### config.mk
export PLATFORM = asap7
export DESIGN_NAME = fpu_issuer
export DESIGN_NICKNAME = d
export VERILOG_FILES = /design/src/rtl/fpu_issuer.sv
export SDC_FILE = /design/constraint.sdc
export NUM_CORES = 1
export LEC_CHECK = 0
export BUFFER_PORTS_ARGS = -buffer_cell BUFx2_ASAP7_75t_R
export CAP_MARGIN = 20
export CORE_ASPECT_RATIO = 2
export CORE_UTILIZATION = 61
export CORNER = TC
export DETAILED_ROUTE_END_ITERATION = 8
export PLACE_DENSITY = 0.87
export REMOVE_ABC_BUFFERS = 1
export SYNTH_ARGS = -nofsm -noshare
export SYNTH_HDL_FRONTEND = slang
export SYNTH_SLANG_ARGS = --single-unit
### constraint.sdc
# times in ps, capacitances in fF
create_clock -name clk -period 1085 [get_ports clk]
set_input_delay 217 -clock clk [delete_from_list [all_inputs] [get_ports clk]]
set_output_delay 217 -clock clk [all_outputs]
set_load 5 [all_outputs]
### src/rtl/fpu_issuer.sv
// Request FIFO feeding a single multi-cycle FPU through an IDLE/ISSUE/WAIT/RESP sequencer.
// Define FPU_ISSUER_TIMEOUT_EN to compile in the WAIT-state watchdog (qNaN + rsp_timeout on expiry).
module fpu_issuer #(
    parameter int DEPTH          = 2,
    parameter int TIMEOUT_CYCLES = 64
) (
    input  logic        clk,
    input  logic        rst,
    input  logic        req_valid,
    output logic        req_ready,
    input  logic [31:0] req_a,
    input  logic [31:0] req_b,
    input  logic [1:0]  req_op,
    input  logic [4:0]  req_tag,
    output logic [31:0] fpu_a,
    output logic [31:0] fpu_b,
    output logic [1:0]  fpu_op,
    output logic        fpu_start,
    input  logic        fpu_done,
    input  logic [31:0] fpu_r,
    output logic        rsp_valid,
    input  logic        rsp_ready,
    output logic [31:0] rsp_r,
    output logic [4:0]  rsp_tag,
    output logic        rsp_timeout
);

    localparam int AW = (DEPTH > 2) ? 2 : 1;
    localparam int CW = AW + 1;

    if (!(DEPTH == 2 || DEPTH == 4) ||
        TIMEOUT_CYCLES < 2 || TIMEOUT_CYCLES > 255) begin : g_cfg_err
        $error("fpu_issuer: illegal DEPTH or TIMEOUT_CYCLES");
    end

    typedef struct packed {
        logic [31:0] a;
        logic [31:0] b;
        logic [1:0]  op;
        logic [4:0]  tag;
    } entry_t;

    typedef enum logic [1:0] {
        IDLE,
        ISSUE,
        WAIT,
        RESP
    } state_t;

    entry_t        mem [DEPTH];
    logic [AW-1:0] wr_ptr;
    logic [AW-1:0] rd_ptr;
    logic [CW-1:0] count;
    state_t        state;
    logic          push;
    logic          pop;

    assign req_ready = (count != CW'(DEPTH));
    assign push      = req_valid && req_ready;
    assign pop       = (state == IDLE) && (count != '0);

    function automatic logic [AW-1:0] nxt(input logic [AW-1:0] p);
        return (p == AW'(DEPTH - 1)) ? '0 : p + 1'b1;
    endfunction

    always_ff @(posedge clk) begin
        if (push) begin
            mem[wr_ptr] <= '{a: req_a, b: req_b, op: req_op, tag: req_tag};
        end
    end

    always_ff @(posedge clk or posedge rst) begin
        if (rst) begin
            wr_ptr <= '0;
            rd_ptr <= '0;
            count  <= '0;
        end else begin
            if (push) wr_ptr <= nxt(wr_ptr);
            if (pop)  rd_ptr <= nxt(rd_ptr);
            count <= count + CW'(push) - CW'(pop);
        end
    end

`ifdef FPU_ISSUER_TIMEOUT_EN
    localparam logic [31:0] QNAN     = 32'h7FC0_0000;
    localparam logic [7:0]  WD_LIMIT = 8'(TIMEOUT_CYCLES - 1);
    logic [7:0] wd_cnt;
`else
    assign rsp_timeout = 1'b0;
`endif

    always_ff @(posedge clk or posedge rst) begin
        if (rst) begin
            state     <= IDLE;
            fpu_start <= 1'b0;
            fpu_a     <= '0;
            fpu_b     <= '0;
            fpu_op    <= '0;
            rsp_valid <= 1'b0;
            rsp_r     <= '0;
            rsp_tag   <= '0;
`ifdef FPU_ISSUER_TIMEOUT_EN
            rsp_timeout <= 1'b0;
            wd_cnt      <= '0;
`endif
        end else begin
            fpu_start <= 1'b0;
            unique case (state)
                IDLE: begin
                    if (pop) begin
                        fpu_a     <= mem[rd_ptr].a;
                        fpu_b     <= mem[rd_ptr].b;
                        fpu_op    <= mem[rd_ptr].op;
                        rsp_tag   <= mem[rd_ptr].tag;
                        fpu_start <= 1'b1;
                        state     <= ISSUE;
                    end
                end
                ISSUE: begin
                    state <= WAIT;
`ifdef FPU_ISSUER_TIMEOUT_EN
                    wd_cnt <= '0;
`endif
                end
                WAIT: begin
                    if (fpu_done) begin
                        rsp_r     <= fpu_r;
                        rsp_valid <= 1'b1;
                        state     <= RESP;
`ifdef FPU_ISSUER_TIMEOUT_EN
                        rsp_timeout <= 1'b0;
                    end else if (wd_cnt == WD_LIMIT) begin
                        // FPU never answered: hand back a quiet NaN
                        rsp_r       <= QNAN;
                        rsp_timeout <= 1'b1;
                        rsp_valid   <= 1'b1;
                        state       <= RESP;
                    end else begin
                        wd_cnt <= wd_cnt + 8'd1;
`endif
                    end
                end
                RESP: begin
                    if (rsp_ready) begin
                        rsp_valid <= 1'b0;
                        state     <= IDLE;
                    end
                end
                default: state <= IDLE;
            endcase
        end
    end

endmodule
==> results.py, run 1 <==
metrics = {
    "worst_hold_path": {
        "hold_class": "flip-flop to flip-flop",
        "min_from": "fpu_b[15]$_DFFE_PP0P_",
    },
    "power_and_ir_drop": {
        "power_density_nw_per_um2": 7762,
        "peakVddDrop_mv": 5.859,
        "p_seq_share_pct": 43.2,
        "comb_power_share_pct": 43.6,
        "power.switching_uw": 517.9,
        "sw_frac_of_total_pct": 37.43,
        "power.leakage_uw": 0.1286,
        "p_clk_share_pct": 13.2,
        "p_int_uw": 865.6,
    },
    "sta": {
        "rsz0062_at_grt": "no",
        "fin_setup_tns_ps": 0,
        "finClkSkew_ps": 8.592,
        "min_period_ps": 458.1,
        "slew_headroom_pct": 11.34,
        "setup_viol": 0,
        "hold_violations": 0,
        "fin_crit_sh_pct": 42.22,
        "fmax_ghz": 2.183,
        "drv_slew": 0,
        "tightest_slew_ps": 283.7,
    },
    "placement": {
        "post-place-cells": 1518,
        "hpwl_mm": 1.802,
        "routabilityCongestion": 0.5358,
        "io_buffers": 213,
        "dpl_cell_area_sq_um": 171.8,
    },
    "routing": {
        "postRouteWirelength_mm": 2.740,
        "drc": 0,
        "drt_iter0_markers": 188,
        "avgRoutedWirePerCell_microns": 1.777,
        "vias": 9780,
        "vias_per_cell": 6.342,
        "antenna_left": 0,
        "dr.pass1.iters": 3,
    },
    "grt": {
        "grt_start_max_net_pins": 143,
        "grt.overflow.total": 0,
        "grt_pass1_wl_mm": 4.405,
        "grt.total_usage_pct": 10.24,
        "grt_pass1_vias": 9232,
    },
    "clock_tree": {
        "htreeDepth": 1,
        "ctsHoldBuffers": 0,
        "clk_pin_slew_ps": 24,
        "cts_tree": "built",
        "cts_root_buf": "BUFx8",
        "cts.path.max_buffers": 3,
        "cts.sink_count": 253,
        "clock_latency_ps": 81,
        "postCtsSetupBuffers": 0,
        "cts_resized": 0,
        "cts_made_buffers": 13,
    },
    "synthesis": {
        "yosysSeqAreaShare_pct": 54.89,
        "syn_inst": 1097,
        "synthArstFlopShare_pct": 43.87,
        "avgSynthCellArea_sq_um": 0.1386,
        "synth.distinct_cells": 25,
        "ys_ff_latch": 253,
        "synth_comb_area_leader": "compound AO/OA/AOI/OAI gates",
        "synthXorXnorAreaFrac_pct": 0.2109,
        "synth_compound_area_share_pct": 20.64,
        "ys.flop_type": "DFFHQNx1",
        "synth_simple_gate_area_share_pct": 14.76,
        "synth_adder_area_share_pct": 0,
        "netlist_area_sq_um": 152.1,
        "synth_warnings": 1,
    },
    "setup_path": {
        "cp_cell_sequence": "INVx1 > NAND2x1 > BUFx2",
        "endpoint_kind": "output pin",
        "crit_path_start_kind": "flip-flop",
        "crit_cells": 3,
        "slowest_stage": "DFFASRHQNx1",
        "crit_end": "req_ready",
        "crit_start": "count[1]$_DFF_PP0_",
        "crit_type": "flip-flop to output pin",
        "cpPeakStageDelay_ps": 80,
        "cp_top_family": "flip-flops",
        "crit-reg2reg-launch": "rd_ptr$_DFFE_PP0P_",
        "reg2reg_slack_ps": 655,
        "critPathArrivalTime_ps": 241,
        "required_ps": 868,
        "reg2regPathDepth": 3,
        "cp_num_buf_inv": 2,
        "timing.rr.end": "fpu_a[15]$_DFFE_PP0P_",
        "cp_max_fo": 7,
    },
    "cells_and_area": {
        "final_nets": 1480,
        "insertedDiodeCount": 0,
        "drive_above_1_share_pct": 26.42,
        "fin_cells": 1542,
        "final_area_sq_um": 178.3,
        "syn_to_final_growth_pct": 17.22,
    },
    "floorplanning": {
        "rows": 82,
        "dieArea_sq_um": 320.3,
        "fp.dieW_microns": 13.17,
        "core_area_sq_um": 246.3,
        "fp.dieH_microns": 24.33,
        "start_util_pct": 61.75,
        "ioPinCount": 215,
    },
    "run_status": {
        "status": "finished, final reports clean",
    },
    "run": {
        "cap_violations": 0,
    },
}
## stage by stage
stage          total power (uW)  setup slack [ps]  utilization [%]  hold slack [ps]
3_5_place_dp               1201             582.8            69.75            69.76
5_1_grt                    1429             616.0            72.38            70.67
6_report                   1384             626.9            72.38            69.22
2_1_floorplan              1109             444.3                -            68.94
3_3_place_gp               1191             587.2            69.75            69.92
4_1_cts                    1380             626.0            71.85            69.54
## placed cells by master (no fill, tap or decap), drive strengths merged
cell and instances:
TIELO 1, NAND2 105, AND2 1, CKINVDC 1, AND3 4, AO21 216, TIEHI 111, NOR2 142
OA211 73, DFFASRHQN 111, XNOR2 2, DFFHQN 142, OA21 34, OAI21 1, AOI21 1, INV 188
OR3 4, BUF 240, AOI211 1
## cells in the mapped netlist (all sizes together) (2+ instances only)
cell	number	area, sq um
AND3	4	0.3499
OA21	34	3.470
DFFHQN	142	41.41
BUF	72	6.167
AO21	216	19.00
XNOR2	2	0.3208
DFFASRHQN	111	42.08
OA211	73	8.515
INV	186	8.179
NOR2	142	12.42
NAND2	105	9.244
OR3	4	0.3499
## sequential cells by signal (all words and copies together) (netlist names)
signal / flops
rsp_r: 32
state: 2
fpu_b: 32
fpu_op: 2
rsp_tag: 5
fpu_start: 1
mem: 142
fpu_a: 32
count: 2
rsp_valid: 1
wr_ptr: 1
rd_ptr: 1
## kinds of logic after synthesis
| family | Yosys count |
|---|---|
| buffers and inverters | 258 |
| flip-flops | 253 |
| AO/OA/AOI/OAI | 326 |
| other | 2 |
| XOR/XNOR | 2 |
| AND/OR/NAND/NOR | 256 |
## cell type report
| type | count | area (sq um) |
|---|---|---|
| clock inverter | 3 | 0.6269 |
| clock buffer | 18 | 4.549 |
| fill | 1211 | 68.02 |
| tie | 112 | 4.899 |
| multi-input combinational | 584 | 54.18 |
| sequential | 253 | 83.49 |
| timing repair buffer | 222 | 17.54 |
| inverter | 186 | 8.209 |
| tap | 164 | 4.782 |
## how the worst min path moves through the flow
stage | end | slack [ps] | depth (start not counted)
after floorplan | rsp_valid$_DFFE_PP0P_ | 69 | 2
after global placement | fpu_a[21]$_DFFE_PP0P_ | 70 | 2
after detailed placement | rsp_tag[3]$_DFFE_PP0P_ | 70 | 2
after CTS | rsp_tag[3]$_DFFE_PP0P_ | 70 | 2
after global routing | fpu_a[30]$_DFFE_PP0P_ | 71 | 2
final | fpu_b[15]$_DFFE_PP0P_ | 69 | 2
## worst register-to-register path, delay by kind of cell, from the launching register on
family	cells	stage delay [ps]
buf+inv	1	76
compound gates	2	162
flops	1	171
## power by group through the flow
stage	logic (uW)	clock network [uW]	registers [uW]
6_report	604	183	597
5_1_grt	633	191	605
4_1_cts	597	185	599
3_5_place_dp	594	0	607
3_3_place_gp	586	0	604
2_1_floorplan	493	0	616
## metal layers
metal,vias up,global-route usage [%],routed length [microns]
M1,3881,-,-
M4,102,2.619,276
M2,5221,22.79,994
M3,574,21.77,1353
M6,0,0,0
M5,2,2.916,115
M7,-,0,0
(Power assumes the default switching activity.)
==> run 2, diff against run 1 <==
- CORE_UTILIZATION: 61 -> 51
- PLACE_DENSITY: 0.87 -> 0.78
- clock period: 1085 -> 373 ps (I/O delays scaled with it)
==> run 2 against run 1 <==
  * Clock skew down 0.65 ps
  * Worst setup slack worse by 570 ps
  * Critical path type unchanged
  * Largest cell class unchanged
  * Critical endpoint unchanged
  * Sequential share of layout area increased by 0.13 points
==> results.py, run 2 (synthesis gave the netlist of run 1 again) <==
metrics = {
    "cells_and_area": {
        "drive_above_1_share_pct": 26.52,
        "final_nets": 1481,
        "regMostFlops": "mem",
        "final_common_cell": "BUFx2",
        "final_area_sq_um": 177.8,
        "insertedDiodeCount": 0,
        "final_cell_mix": "BUFx2 (215), AO21x1 (208), INVx1 (184)",
        "syn_to_final_growth_pct": 16.90,
        "nFillCells": 1498,
        "largest_register_ffs": 142,
    },
    "floorplanning": {
        "ioPinCount": 215,
        "core_area_sq_um": 295.2,
        "start_util_pct": 51.51,
        "fp.dieW_microns": 14.21,
        "fp.dieH_microns": 26.42,
        "rows": 90,
        "dieArea_sq_um": 375.4,
    },
    "clock_tree": {
        "postCtsSetupBuffers": 0,
        "htreeDepth": 1,
        "cts_root_buf": "BUFx8",
        "cts_made_buffers": 13,
        "clk_pin_slew_ps": 22,
        "clock_latency_ps": 82,
        "cts.sink_count": 253,
        "cts.path.max_buffers": 3,
        "cts_tree": "built",
        "cts_resized": 0,
        "ctsHoldBuffers": 0,
    },
    "grt": {
        "grt_start_max_net_pins": 86,
        "grt_pass1_wl_mm": 4.545,
        "grt.total_usage_pct": 9.102,
        "grt.overflow.total": 0,
        "grt_pass1_vias": 9256,
    },
    "setup_path": {
        "reg2reg_slack_ps": 71,
        "crit_path_start_kind": "flip-flop",
        "reg2regPathDepth": 5,
        "cp_max_fo": 7,
        "critPathArrivalTime_ps": 242,
        "crit_type": "flip-flop to output pin",
        "required_ps": 298,
        "endpoint_kind": "output pin",
    },
    "run": {
        "cap_violations": 0,
    },
    "power_and_ir_drop": {
        "power_density_nw_per_um2": 22450,
        "peakVddDrop_mv": 6.828,
        "power.leakage_uw": 0.1267,
    },
    "placement": {
        "dpl_cell_area_sq_um": 173.1,
        "io_buffers": 213,
        "routabilityCongestion": 0.5758,
        "hpwl_mm": 1.879,
    },
    "sta": {
        "slew_headroom_pct": 41.34,
        "drv_slew": 0,
        "fin_setup_tns_ps": 0,
        "fin_crit_sh_pct": 84.97,
        "fmax_ghz": 3.155,
        "finClkSkew_ps": 7.944,
        "setup_viol": 0,
        "rsz0062_at_grt": "no",
        "min_period_ps": 317.0,
        "hold_violations": 0,
        "tightest_slew_ps": 187.7,
    },
    "worst_hold_path": {
        "holdPathStages": 2,
        "hold_class": "input port to flip-flop",
    },
    "routing": {
        "avgRoutedWirePerCell_microns": 1.844,
        "antenna_left": 0,
        "dr.pass1.iters": 4,
        "drt_iter0_markers": 294,
        "vias_per_cell": 6.418,
        "vias": 10010,
        "drc": 0,
        "postRouteWirelength_mm": 2.876,
    },
    "run_status": {
        "status": "finished, final reports clean",
    },
}
run 2: cell types whose count changed in the layout (fill, tap and decap cells not counted), sizes merged:
cell and change:
CKINVDC -1, INV +3
run 2: worst max-delay path: stages (launching register included):
cell and delay (ps):
DFFASRHQNx1 80, INVx1 22, NAND2x1 23, BUFx2 33
run 2: final timing paths:
check / start / to
hold / removal: req_b[26] / mem[1][33]$_DFFE_PP_
min in group asynchronous: rst / rsp_r[22]$_DFFE_PP0P_
setup / recovery: count[1]$_DFF_PP0_ / req_ready
hold reg to reg: fpu_op[0]$_DFFE_PP0P_ / fpu_op[0]$_DFFE_PP0P_
setup reg to reg: count[0]$_DFF_PP0_ / mem[1][44]$_DFFE_PP_
max in group asynchronous: rst / rsp_r[11]$_DFFE_PP0P_
run 2: per-stage QoR:
| step | worst slack [ps] | std cells | util (%) | total power, uW | hold WS (ps) |
|---|---|---|---|---|---|
| floorplan | -267.7 | 1135 | - | 3151 | 68.94 |
| global placement | 83.02 | 1538 | 58.62 | 3472 | 69.75 |
| detailed placement | 80.11 | 1538 | 58.62 | 3506 | 69.61 |
| CTS | 55.18 | 1560 | 60.22 | 4008 | 11.09 |
| global route | 45.86 | 1560 | 60.22 | 4126 | 8.359 |
| finish | 56.05 | 1560 | 60.22 | 3991 | 10.30 |
run 2: where the power goes:
group / internal [uW] / switching (uW) / leakage, uW
combinational: 769 / 990 / 0.0677
clock: 245 / 266 / 0.00708
sequential: 1460 / 257 / 0.0519
run 2: final cells by class:
type | count | area [sq um] | area share, %
multi-input cells | 584 | 54.18 | 30.47
well taps | 180 | 5.249 | 2.952
tie cells | 112 | 4.899 | 2.755
repair buffers | 223 | 17.04 | 9.587
clock buffers | 17 | 4.257 | 2.395
clock inverters | 5 | 0.4666 | 0.2624
flip-flops and latches | 253 | 83.49 | 46.96
inverters | 186 | 8.209 | 4.617
run 2: layer usage:
layer  share of wire (%)  global-route usage, %  routed length [microns]  vias to the layer above
M6                 0.035                      0                        1                        0
M7                     0                      0                        0                        -
M4                    15                  3.131                      423                       62
M5                   2.2                  1.885                       64                        2
M1                     -                      -                        -                     3884
M2                    38                  23.11                     1102                     5409
M3                    45                  16.95                     1284                      655
